<file path="config.mk">
export PLATFORM = ihp-sg13g2
export DESIGN_NAME = fifo_rd_ctrl
export DESIGN_NICKNAME = d
export VERILOG_FILES = /design/src/rtl/fifo_pkg.sv /design/src/rtl/fifo_ptr_sync.sv /design/src/rtl/fifo_rd_ctrl.sv
export SDC_FILE = /design/constraint.sdc
export NUM_CORES = 1
export LEC_CHECK = 0
export BUFFER_PORTS_ARGS = -buffer_cell sg13g2_buf_2
export CAP_MARGIN = 20
export CORE_AREA = 22 22 85 88
export CTS_CLUSTER_SIZE = 5
export DETAILED_ROUTE_END_ITERATION = 16
export DIE_AREA = 0 0 107 110
export SLEW_MARGIN = 30
export SYNTH_ARGS = -nofsm -noshare
export SYNTH_HDL_FRONTEND = slang
export SYNTH_SLANG_ARGS = --single-unit
</file>
<file path="constraint.sdc">
create_clock -name R_CLK -period 1.5 [get_ports R_CLK]
set_input_delay 0.15 -clock R_CLK [delete_from_list [all_inputs] [get_ports R_CLK]]
set_output_delay 0.15 -clock R_CLK [all_outputs]
set_load 0.1 [all_outputs]
</file>
<file path="src/rtl/fifo_pkg.sv">
// fifo_pkg
//   Helpers shared by the read- and write-side FIFO controllers.
//   - ptr_w()    : pointer width for a given depth (address bits + lap bit)
//   - bin2gray() : binary to Gray conversion, up to 32 bits; callers size-cast
//                  the result down to their pointer width.
package fifo_pkg;

    localparam int FIFO_DEPTH_DEF = 8;

    function automatic int ptr_w(input int depth);
        return $clog2(depth) + 1;
    endfunction

    localparam int PTR_W_DEF = ptr_w(FIFO_DEPTH_DEF);

    function automatic logic [31:0] bin2gray(input logic [31:0] b);
        return b ^ (b >> 1);
    endfunction

endpackage

</file>
<file path="src/rtl/fifo_ptr_sync.sv">
// fifo_ptr_sync
//   N-bit two-flop synchronizer for Gray-coded FIFO pointers. Only one bit of
//   the input changes per update, so each sampled value is either the old or
//   the new pointer, never a mix.
// Ports:
//   clk    destination-domain clock
//   rst_n  asynchronous active-low reset (both stages clear to 0)
//   d      pointer from the source domain
//   q      pointer synchronized to clk (2-edge latency)
module fifo_ptr_sync #(
    parameter int W = 4
) (
    input  logic         clk,
    input  logic         rst_n,
    input  logic [W-1:0] d,
    output logic [W-1:0] q
);

    logic [W-1:0] meta;

    always_ff @(posedge clk or negedge rst_n) begin
        if (!rst_n) begin
            meta <= '0;
            q    <= '0;
        end else begin
            meta <= d;
            q    <= meta;
        end
    end

endmodule

</file>
<file path="src/rtl/fifo_rd_ctrl.sv">
// fifo_rd_ctrl
//   Read-side controller of the asynchronous FIFO (read clock domain only).
//   Owns the read pointer, addresses the FIFO memory, detects empty against
//   the write pointer, and presents popped words through a registered
//   valid/ready stage that sustains one word per clock.
// Configuration macro:
//   FIFO_RD_SYNC_EN  defined: WPTR_GRAY passes through an internal two-flop
//                    synchronizer; undefined: WPTR_GRAY must already be
//                    synchronous to R_CLK and is used directly.
// Ports:
//   R_CLK        read clock
//   R_RST        asynchronous active-low reset
//   WPTR_GRAY    Gray write pointer (ADDR_W+1 bits)
//   MEM_RD_DATA  combinational memory data at R_ADDR
//   R_ADDR       memory read address (rbin modulo depth)
//   RPTR_GRAY    registered Gray read pointer for the write domain
//   RD_DATA      registered output word
//   RD_VALID     RD_DATA holds an unconsumed word
//   RD_READY     consumer accepts RD_DATA this cycle
//   EMPTY        memory holds no unread entry (output register excluded)
module fifo_rd_ctrl
    import fifo_pkg::*;
#(
    parameter  int DATA_WIDTH = 8,
    parameter  int FIFO_DEPTH = 8,
    localparam int ADDR_W     = $clog2(FIFO_DEPTH),
    localparam int PTR_W      = ptr_w(FIFO_DEPTH)
) (
    input  logic                  R_CLK,
    input  logic                  R_RST,
    input  logic [PTR_W-1:0]      WPTR_GRAY,
    input  logic [DATA_WIDTH-1:0] MEM_RD_DATA,
    output logic [ADDR_W-1:0]     R_ADDR,
    output logic [PTR_W-1:0]      RPTR_GRAY,
    output logic [DATA_WIDTH-1:0] RD_DATA,
    output logic                  RD_VALID,
    input  logic                  RD_READY,
    output logic                  EMPTY
);

    logic [PTR_W-1:0] rbin;
    logic [PTR_W-1:0] rgray;
    logic [PTR_W-1:0] wq;
    logic [PTR_W-1:0] rbin_nxt;
    logic [PTR_W-1:0] rgray_nxt;
    logic             pop;

`ifdef FIFO_RD_SYNC_EN
    fifo_ptr_sync #(.W(PTR_W)) u_wptr_sync (
        .clk   (R_CLK),
        .rst_n (R_RST),
        .d     (WPTR_GRAY),
        .q     (wq)
    );
`else
    assign wq = WPTR_GRAY;
`endif

    // Gray compare including the lap bit: equal means nothing unread.
    assign EMPTY = (rgray == wq);

    // Pop when data exists and the output stage is free or being drained
    // this same cycle, so back-to-back words leave no bubble.
    assign pop = !EMPTY && (!RD_VALID || RD_READY);

    assign rbin_nxt  = rbin + 1'b1;
    assign rgray_nxt = PTR_W'(bin2gray(32'(rbin_nxt)));

    always_ff @(posedge R_CLK or negedge R_RST) begin
        if (!R_RST) begin
            rbin     <= '0;
            rgray    <= '0;
            RD_DATA  <= '0;
            RD_VALID <= 1'b0;
        end else if (pop) begin
            RD_DATA  <= MEM_RD_DATA;
            rbin     <= rbin_nxt;
            rgray    <= rgray_nxt;
            RD_VALID <= 1'b1;
        end else if (RD_VALID && RD_READY) begin
            RD_VALID <= 1'b0;
        end
    end

    // The write domain samples this asynchronously, so it must be a bare flop.
    assign RPTR_GRAY = rgray;
    assign R_ADDR    = rbin[ADDR_W-1:0];

endmodule

</file>
==> impl_metrics.env, run 1 <==
export IMPL_status="complete, no violations"
export IMPL_numClockSinks=16
export IMPL_rows=17
export IMPL_yosysTopAreaCell="dfrbpq_1"
export IMPL_cts_root_buf="buf_2"
export IMPL_antenna_cells=0
export IMPL_final_layout_size_suffix_gt1_share_pct=47.3
export IMPL_slew_violations=0
export IMPL_track_usage_pct=3.30
export IMPL_clock_latency_ns=0.18
export IMPL_end_kind="output port"
export IMPL_floorplan_initialDensity_pct=31.5
export IMPL_cp_depth=4
export IMPL_fin_util_pct=40.5
export IMPL_p_leak_nw=159
export IMPL_synthesis_nets=66
export IMPL_cp_slowest_cell="buf_2"
export IMPL_power_density_nw_per_um2=1280
export IMPL_cp_required_ns=1.35
export IMPL_synth_area_sq_um=1270
export IMPL_h_tree_depth=2
export IMPL_die_area_sq_um=11800
export IMPL_synth_area_leaders="dfrbpq_1 62%, mux2_1 13%, xor2_1 6.8%"
export IMPL_postCtsHoldBufs=0
export IMPL_clockBufferDepth=2
export IMPL_synthFlopType="dfrbpq_1"
export IMPL_avgViaCountPerCell=4.87
export IMPL_skew_ns=0.00747
export IMPL_fin_crit_ns=1.22
export IMPL_synth_top_area_share_pct=61.5
export IMPL_first_global_vias=513
export IMPL_gp_congestion=0.493
export IMPL_drv_fanout=0
export IMPL_route_detailed_drc=0
export IMPL_path_buf_inv=2
export IMPL_critPathKind="reg -> out"
export IMPL_cts_tree="built"
export IMPL_place_hpwl_um=2140
export IMPL_start_kind="flip-flop"
export IMPL_nWellTaps=0
export IMPL_synth_seq_cells=16
export IMPL_vdd_drop_max_uv=3030
export IMPL_postRouteAntennaNets=0
export IMPL_numCtsBuffers=5
export IMPL_post_cts_resized=0
export IMPL_hold_slack_ns=0.155
export IMPL_core_sq_um=4040
export IMPL_period_share_pct=81.4
export IMPL_gr_total_overflow=0
export IMPL_nets=107
export IMPL_cp_arrival_ns=1.07
export IMPL_cpPeakStageDelay_ns=0.24
export IMPL_tightest_slew_ns=0.220
export IMPL_drt_iter0_drc=33
export IMPL_via_count=453
export IMPL_drv_cap=0
export IMPL_hp_class="in -> reg"
export IMPL_die_h_um=110
export IMPL_fin_setup_tns_ns=0
export IMPL_rsz0062_at_grt="false"
export IMPL_cts_setup_buffers=0
export IMPL_drt_wl_total_um=2580
export IMPL_worstPathMaxFanout=5
export IMPL_crit_chain="xor2_1 -> nor4_2 -> buf_1 -> buf_2"
export IMPL_synth_most_common_cell="dfrbpq_1"
export IMPL_finalSetupViolCount=0
export IMPL_dr_pass1_iters=3
export IMPL_max_slew_margin_pct=91.2
export IMPL_fmax_mhz=819
export IMPL_grt_pass1_wl_um=3780
export IMPL_area_growth_syn_to_layout_pct=28.3
export IMPL_io_pins=32
export IMPL_yosys_warnings=1
export IMPL_ys_types=15
export IMPL_finalHoldViolCount=0
export IMPL_antenna_found_initial=0
export IMPL_wl_per_cell_um=27.7
export IMPL_grt_max_degree=9
export IMPL_synth_common_cells="16 x dfrbpq_1, 9 x mux2_1, 6 x xor2_1, 4 x xnor2_1, 3 x nor2_1"
export IMPL_clk_pin_slew_ns=0.06
export IMPL_synthCells=51
export IMPL_r2r_cells=5
export IMPL_n_fill_cell=257
export IMPL_die_w_um=107
export IMPL_synth_seq_area_share_pct=61.5
export IMPL_holdPathStages=2
export IMPL_crit_family="buffers and inverters"
export IMPL_syn_area_per_cell_sq_um=25.0
export IMPL_io_buffers=31
==> sequential cells by signal (all words and copies together), names as in the netlist <==
name,count
RD_DATA,8
RPTR_GRAY,3
RD_VALID,1
rbin,4
==> placed cells by master (no fill, tap or decap), drive strengths merged <==
cell type / instances
inv: 2
nor2: 3
nor3: 1
nor2b: 1
nor4: 1
nand2: 2
nand2b: 1
nand3: 1
xor2: 6
dfrbpq: 16
a21oi: 1
buf: 43
xnor2: 4
mux2: 11
==> worst paths after layout <==
kind / startpoint / end / slack (ns)
max: RPTR_GRAY[1]$_DFFE_PN0P_ / EMPTY / 0.28
min in group asynchronous: R_RST / RD_DATA[5]$_DFFE_PN0P_ / 0.38
min: MEM_RD_DATA[5] / RD_DATA[5]$_DFFE_PN0P_ / 0.16
max in group asynchronous: R_RST / RD_DATA[6]$_DFFE_PN0P_ / 1.09
min reg2reg: rbin[3]$_DFFE_PN0P_ / rbin[3]$_DFFE_PN0P_ / 0.31
max reg2reg: RPTR_GRAY[1]$_DFFE_PN0P_ / RPTR_GRAY[1]$_DFFE_PN0P_ / 0.39
==> cell type report <==
type                    count  area [sq um]  share of cell area [%]
clock buffers               8          67.1                    4.11
inverters                   2          10.9                   0.666
multi-input cells          32           455                    27.9
flip-flops and latches     16           791                    48.4
repair buffers             35           310                    19.0
==> metal layers <==
layer   wire, um  GRT usage (%)
Metal2      1410           8.86
Metal3      1150           4.78
Metal4        17              0
Metal5         0              0
==> metrics by stage <==
stage | cells | instance area, sq um | setup slack [ns] | power, mW
after floorplan | 51 | 1280 | -0.348 | 1.74
final | 93 | 1630 | 0.279 | 2.10
after global placement | 85 | 1570 | 0.405 | 1.93
after detailed placement | 85 | 1570 | 0.367 | 1.94
after CTS | 93 | 1630 | 0.259 | 2.12
after global routing | 93 | 1630 | 0.183 | 2.18
==> cell families after synthesis <==
kind of cell	synth area share [%]
mux	16.0
simple gates	7.69
xor+xnor	11.4
buf+inv	2.71
compound gates	0.712
flops	61.5
==> report_power, final <==
group	switching (mW)	total (mW)	internal [mW]
clock	0.0943	0.183	0.0882
combinational	0.742	1.02	0.275
sequential	0.0916	0.901	0.810
Power figures use the tool's default switching activity.
==> inputs of run 2 (changes only) <==
==> constraint.sdc (replaced) <==
create_clock -name R_CLK -period 1.2 [get_ports R_CLK]
set_input_delay 0.12 -clock R_CLK [delete_from_list [all_inputs] [get_ports R_CLK]]
set_output_delay 0.12 -clock R_CLK [all_outputs]
set_load 0.1 [all_outputs]
==> run 2 against run 1 <==
- non-clock buffer count is 1 higher
- combinational power is 29% higher
- first-iteration DRC count is 27% lower
- register-to-register slack worse by 0.31 ns
- sequential power is 25% higher
- final area is 2.4% higher
- routed wire length is 2.4% higher
- setup slack worse by 0.20 ns
- sequential share of layout area is 1.2 points lower
- global-route usage is 0.054 points lower
- core utilization is 0.99 points higher
- hold slack worse by 0.033 ns
- critical endpoint is now RD_DATA[7]$_DFFE_PN0P_
- largest power group unchanged
==> impl_metrics.env, run 2 (synthesis results as in run 1) <==
export IMPL_via_count=482
export IMPL_holdPathStages=2
export IMPL_io_buffers=31
export IMPL_avgViaCountPerCell=5.13
export IMPL_wl_per_cell_um=28.1
export IMPL_route_detailed_drc=0
export IMPL_nWellTaps=0
export IMPL_swShare_pct=44.1
export IMPL_antenna_found_initial=0
export IMPL_hold_slack_ns=0.123
export IMPL_die_area_sq_um=11800
export IMPL_cpPeakStageDelay_ns=0.22
export IMPL_crit_family="simple AND/OR/NAND/NOR gates"
export IMPL_ff2ff_setup_slack_ns=0.08
export IMPL_largest_register="RD_DATA"
export IMPL_critPathKind="reg -> reg"
export IMPL_drv_fanout=0
export IMPL_power_density_nw_per_um2=1600
export IMPL_grt_max_degree=9
export IMPL_finalHoldViolCount=0
export IMPL_clk_pin_slew_ns=0.05
export IMPL_floorplan_initialDensity_pct=31.5
export IMPL_gp_congestion=0.499
export IMPL_finalSetupViolCount=0
export IMPL_antenna_cells=0
export IMPL_postRouteAntennaNets=0
export IMPL_totalPowerFinal_mw=2.68
export IMPL_core_sq_um=4040
export IMPL_tightest_slew_ns=0.219
export IMPL_drt_wl_total_um=2640
export IMPL_p_comb_share_pct=49.3
export IMPL_numClockSinks=16
export IMPL_die_w_um=107
export IMPL_rr_endpoint="RD_DATA[7]$_DFFE_PN0P_"
export IMPL_area_growth_syn_to_layout_pct=31.5
export IMPL_min_from="MEM_RD_DATA[4]"
export IMPL_die_h_um=110
export IMPL_dr_pass1_iters=4
export IMPL_track_usage_pct=3.24
export IMPL_nets=108
export IMPL_clockBufferDepth=2
export IMPL_path_buf_inv=2
export IMPL_final_layout_size_suffix_gt1_share_pct=48.9
export IMPL_final_cell_mix="36 x buf_2, 12 x dfrbpq_1, 9 x mux2_1"
export IMPL_drv_cap=0
export IMPL_place_hpwl_um=2150
export IMPL_period_share_pct=93.5
export IMPL_dp_cells=85
export IMPL_hp_class="in -> reg"
export IMPL_stdcell_count=94
export IMPL_cp_arrival_ns=1.19
export IMPL_cp_startpoint="rbin[3]$_DFFE_PN0P_"
export IMPL_crit_chain="xor2_1 -> nor4_2 -> buf_1 -> nor2b_2 -> buf_8 -> mux2_1"
export IMPL_p_seq_share_pct=42.1
export IMPL_wl_metal3_um=1240
export IMPL_largest_reg_flops=8
export IMPL_clkPwrFrac_pct=8.6
export IMPL_numCtsBuffers=5
export IMPL_p_leak_nw=159
export IMPL_p_int_mw=1.50
export IMPL_rsz0062_at_grt="false"
export IMPL_worstPathMaxFanout=7
export IMPL_cts_root_buf="buf_2"
export IMPL_final_common_cell="buf_2"
export IMPL_wl_metal4_um=2
export IMPL_skew_ns=0.00182
export IMPL_r2r_start="rbin[3]$_DFFE_PN0P_"
export IMPL_drt_iter0_drc=24
export IMPL_slew_violations=0
export IMPL_max_slew_margin_pct=91.3
export IMPL_fin_util_pct=41.4
export IMPL_end_kind="flip-flop"
export IMPL_start_kind="flip-flop"
export IMPL_gr_total_overflow=0
export IMPL_fin_crit_ns=1.12
export IMPL_p_sw_mw=1.18
export IMPL_cp_slowest_cell="dfrbpq_2"
export IMPL_first_global_vias=537
export IMPL_grt_pass1_wl_um=3740
export IMPL_h_tree_depth=2
export IMPL_rows=17
export IMPL_io_pins=32
export IMPL_status="complete, no violations"
export IMPL_cp_required_ns=1.27
export IMPL_wl_metal2_um=1390
export IMPL_r2r_cells=6
export IMPL_vdd_drop_max_uv=9590
export IMPL_clock_latency_ns=0.18
export IMPL_holdPathEnd="RD_DATA[4]$_DFFE_PN0P_"
export IMPL_fmax_mhz=892
export IMPL_cts_tree="built"
[run 2: per-layer routing]
metal,vias to the layer above,part of all wire (%),global-route usage (%)
Metal1,265,-,-
Metal2,215,53,8.17
Metal3,2,47,5.13
Metal4,0,0.076,0
Metal5,-,0,0
[run 2: power groups by stage]
stage / registers, mW / logic (mW) / clock network, mW
after floorplan: 1.82 / 0.358 / 0
after global placement: 1.13 / 1.29 / 0
after detailed placement: 1.14 / 1.30 / 0
after CTS: 1.13 / 1.31 / 0.235
after global routing: 1.15 / 1.37 / 0.261
final: 1.13 / 1.32 / 0.230
[run 2: stage by stage]
stage	cell area, sq um	TNS, ns	setup WS [ns]
global route	1670	0	0.0173
global placement	1570	0	0.171
detailed placement	1570	0	0.131
CTS	1650	0	0.00297
finish	1670	0	0.0785
floorplan	1280	-9.58	-0.648
[run 2: worst max-delay path by stage]
stage / endpoint / slack [ns] / depth (start not counted)
3_3_place_gp: RD_DATA[2]$_DFFE_PN0P_ / 0.17 / 5
5_1_grt: RD_DATA[6]$_DFFE_PN0P_ / 0.02 / 6
3_5_place_dp: RD_DATA[6]$_DFFE_PN0P_ / 0.13 / 5
2_1_floorplan: RD_DATA[0]$_DFFE_PN0P_ / -0.65 / 5
6_report: RD_DATA[7]$_DFFE_PN0P_ / 0.08 / 6
4_1_cts: EMPTY / 0.003 / 4
[run 2: repair_timing]
action / 4_1_cts / 5_1_grt
setup endpoints to repair: 1 / 1
gates resized for setup: 1 / 3
setup buffers: 0 / 1
hold buffers: 0 / 0
pin swaps: 0 / 1
[run 2: layout make-up]
class                           instances  area, sq um
Multi-Input combinational cell         32          455
Sequential cell                        16          791
Fill cell                             244         2370
Clock buffer                            8         67.1
Timing Repair Buffer                   36          350
Inverter                                2         10.9
==> inputs of run 3 (changes only) <==
--- a/config.mk
+++ b/config.mk
@@ -5,12 +5,13 @@
 export SDC_FILE = /design/constraint.sdc
 export NUM_CORES = 1
 export LEC_CHECK = 0
-export BUFFER_PORTS_ARGS = -buffer_cell sg13g2_buf_2
 export CAP_MARGIN = 20
 export CORE_AREA = 22 22 85 88
 export CTS_CLUSTER_SIZE = 5
 export DETAILED_ROUTE_END_ITERATION = 16
 export DIE_AREA = 0 0 107 110
+export DONT_BUFFER_PORTS = 1
+export MAX_ROUTING_LAYER = Metal4
 export SLEW_MARGIN = 30
 export SYNTH_ARGS = -nofsm -noshare
 export SYNTH_HDL_FRONTEND = slang
==> run 3 against run 2 <==
- first-iteration DRC count rose by 25%
- clock skew is 0.0041 ns higher
- maximum frequency grew 1.3%
- combinational power shrank 5%
- die area is the same
- clock power about the same
- sequential cell count unchanged
- largest power group unchanged
- highest routed layer is now Metal3
- total power shrank 3.4%
==> impl_metrics.env, run 3 (synthesis results as in run 1) <==
export IMPL_numCtsBuffers=5
export IMPL_n_fill_cell=268
export IMPL_cp_required_ns=1.08
export IMPL_r2r_start="rbin[3]$_DFFE_PN0P_"
export IMPL_start_kind="flip-flop"
export IMPL_cp_startpoint="RPTR_GRAY[1]$_DFFE_PN0P_"
export IMPL_final_common_cell="buf_1"
export IMPL_max_slew_margin_pct=80.7
export IMPL_finalSetupViolCount=0
export IMPL_h_tree_depth=2
export IMPL_io_pins=32
export IMPL_r2r_cells=3
export IMPL_drv_fanout=0
export IMPL_cts_root_buf="buf_2"
export IMPL_nWellTaps=0
export IMPL_die_w_um=107
export IMPL_core_sq_um=4040
export IMPL_rr_endpoint="RPTR_GRAY[2]$_DFFE_PN0P_"
export IMPL_die_h_um=110
export IMPL_tightest_slew_ns=0.485
export IMPL_final_cell_mix="19 x buf_1, 12 x dfrbpq_1, 9 x mux2_1"
export IMPL_period_share_pct=92.3
export IMPL_metal3_usage_pct=4.78
export IMPL_io_buffers=0
export IMPL_postRouteAntennaNets=0
export IMPL_die_area_sq_um=11800
export IMPL_place_hpwl_um=1940
export IMPL_grt_busiest_layer="Metal2"
export IMPL_fmax_mhz=903
export IMPL_largest_reg_flops=8
export IMPL_numClockSinks=16
export IMPL_end_kind="output port"
export IMPL_drt_wl_total_um=2480
export IMPL_largest_register="RD_DATA"
export IMPL_nets=92
export IMPL_fin_setup_tns_ns=0
export IMPL_critPathKind="reg -> out"
export IMPL_power_density_nw_per_um2=1730
export IMPL_final_layout_size_suffix_gt1_share_pct=21.8
export IMPL_worstPathMaxFanout=5
export IMPL_ff2ff_setup_slack_ns=0.18
export IMPL_first_global_vias=497
export IMPL_gp_congestion=0.603
export IMPL_area_growth_syn_to_layout_pct=17.5
export IMPL_drt_iter0_drc=30
export IMPL_clock_latency_ns=0.19
export IMPL_rows=17
export IMPL_grt_max_degree=17
export IMPL_floorplan_initialDensity_pct=31.5
export IMPL_postCtsHoldBufs=0
export IMPL_slew_violations=0
export IMPL_dr_pass1_iters=3
export IMPL_metal4_usage_pct=0
export IMPL_route_detailed_drc=0
export IMPL_p_leak_nw=164
export IMPL_cts_setup_buffers=0
export IMPL_clk_pin_slew_ns=0.06
export IMPL_status="complete, no violations"
export IMPL_dp_cells=70
export IMPL_cp_arrival_ns=0.99
export IMPL_stdcell_count=78
export IMPL_grt_pass1_wl_um=3690
export IMPL_track_usage_pct=4.44
export IMPL_grtUsagemetal2_pct=8.46
export IMPL_finalHoldViolCount=0
export IMPL_fin_crit_ns=1.11
export IMPL_hp_class="in -> async"
export IMPL_skew_ns=0.00590
export IMPL_via_count=423
export IMPL_vdd_drop_max_uv=9470
export IMPL_drv_cap=0
export IMPL_antenna_found_initial=0
export IMPL_critPathCapture="EMPTY"
export IMPL_gr_total_overflow=0
export IMPL_antenna_cells=0
export IMPL_totalPowerFinal_mw=2.59
export IMPL_wl_per_cell_um=31.8
export IMPL_cts_tree="built"
export IMPL_clockBufferDepth=2
export IMPL_avgViaCountPerCell=5.42
run 3: cell count changes in the layout (fill, tap and decap cells not counted):
cell,before,now
buf_8,2,1
buf_1,6,19
buf_2,36,7
buf_4,0,1
run 3: area by class of cell:
| class | count | area [sq um] | share of cell area, % |
|---|---|---|---|
| Inverter | 2 | 10.9 | 0.727 |
| Sequential cell | 16 | 791 | 52.8 |
| Clock buffer | 8 | 67.1 | 4.48 |
| Timing Repair Buffer | 20 | 172 | 11.5 |
| Multi-Input combinational cell | 32 | 455 | 30.4 |
run 3: worst min-delay path by stage:
stage,cells after the start,end,slack [ns]
final,0,RD_VALID$_DFFE_PN0P_,0.02
after global routing,0,RD_VALID$_DFFE_PN0P_,0.002
after CTS,0,RD_VALID$_DFFE_PN0P_,0.02
after detailed placement,0,RD_VALID$_DFFE_PN0P_,0.22
after global placement,0,RD_VALID$_DFFE_PN0P_,0.22
after floorplan,0,RD_DATA[0]$_DFFE_PN0P_,0.22
run 3: worst max-delay path: stages, from the launching register on:
cell and delay, ns:
dfrbpq_2 0.19, xor2_1 0.11, nor4_2 0.19, buf_1 0.17, buf_8 0.14
run 3: what timing repair did:
item                       4_1_cts  5_1_grt
gates resized for setup          1        1
cloned                           0        0
hold endpoints to repair         0        0
setup endpoints to repair        1        1
run 3: routing by layer:
metal   up-vias  routed length [um]  part of all wire (%)
Metal1      234                   -                     -
Metal4        0                   0                     0
Metal3        0                1130                    45
Metal5        -                   0                     0
Metal2      189                1350                    54
run 3: power by group:
group	switching, mW	internal (mW)	total (mW)
Clock	0.122	0.110	0.232
Combinational	0.944	0.311	1.25
Sequential	0.0900	1.01	1.10
run 3: through the flow:
step | area [sq um] | utilization [%] | setup WS (ns) | hold WS (ns)
2_1_floorplan | 1280 | - | -0.648 | 0.217
4_1_cts | 1490 | 36.8 | 0.0425 | 0.0219
6_report | 1500 | 37.0 | 0.0929 | 0.0249
5_1_grt | 1500 | 37.0 | -0.00268 | 0.00243
3_3_place_gp | 1420 | 35.0 | 0.200 | 0.225
3_5_place_dp | 1420 | 35.0 | 0.176 | 0.224
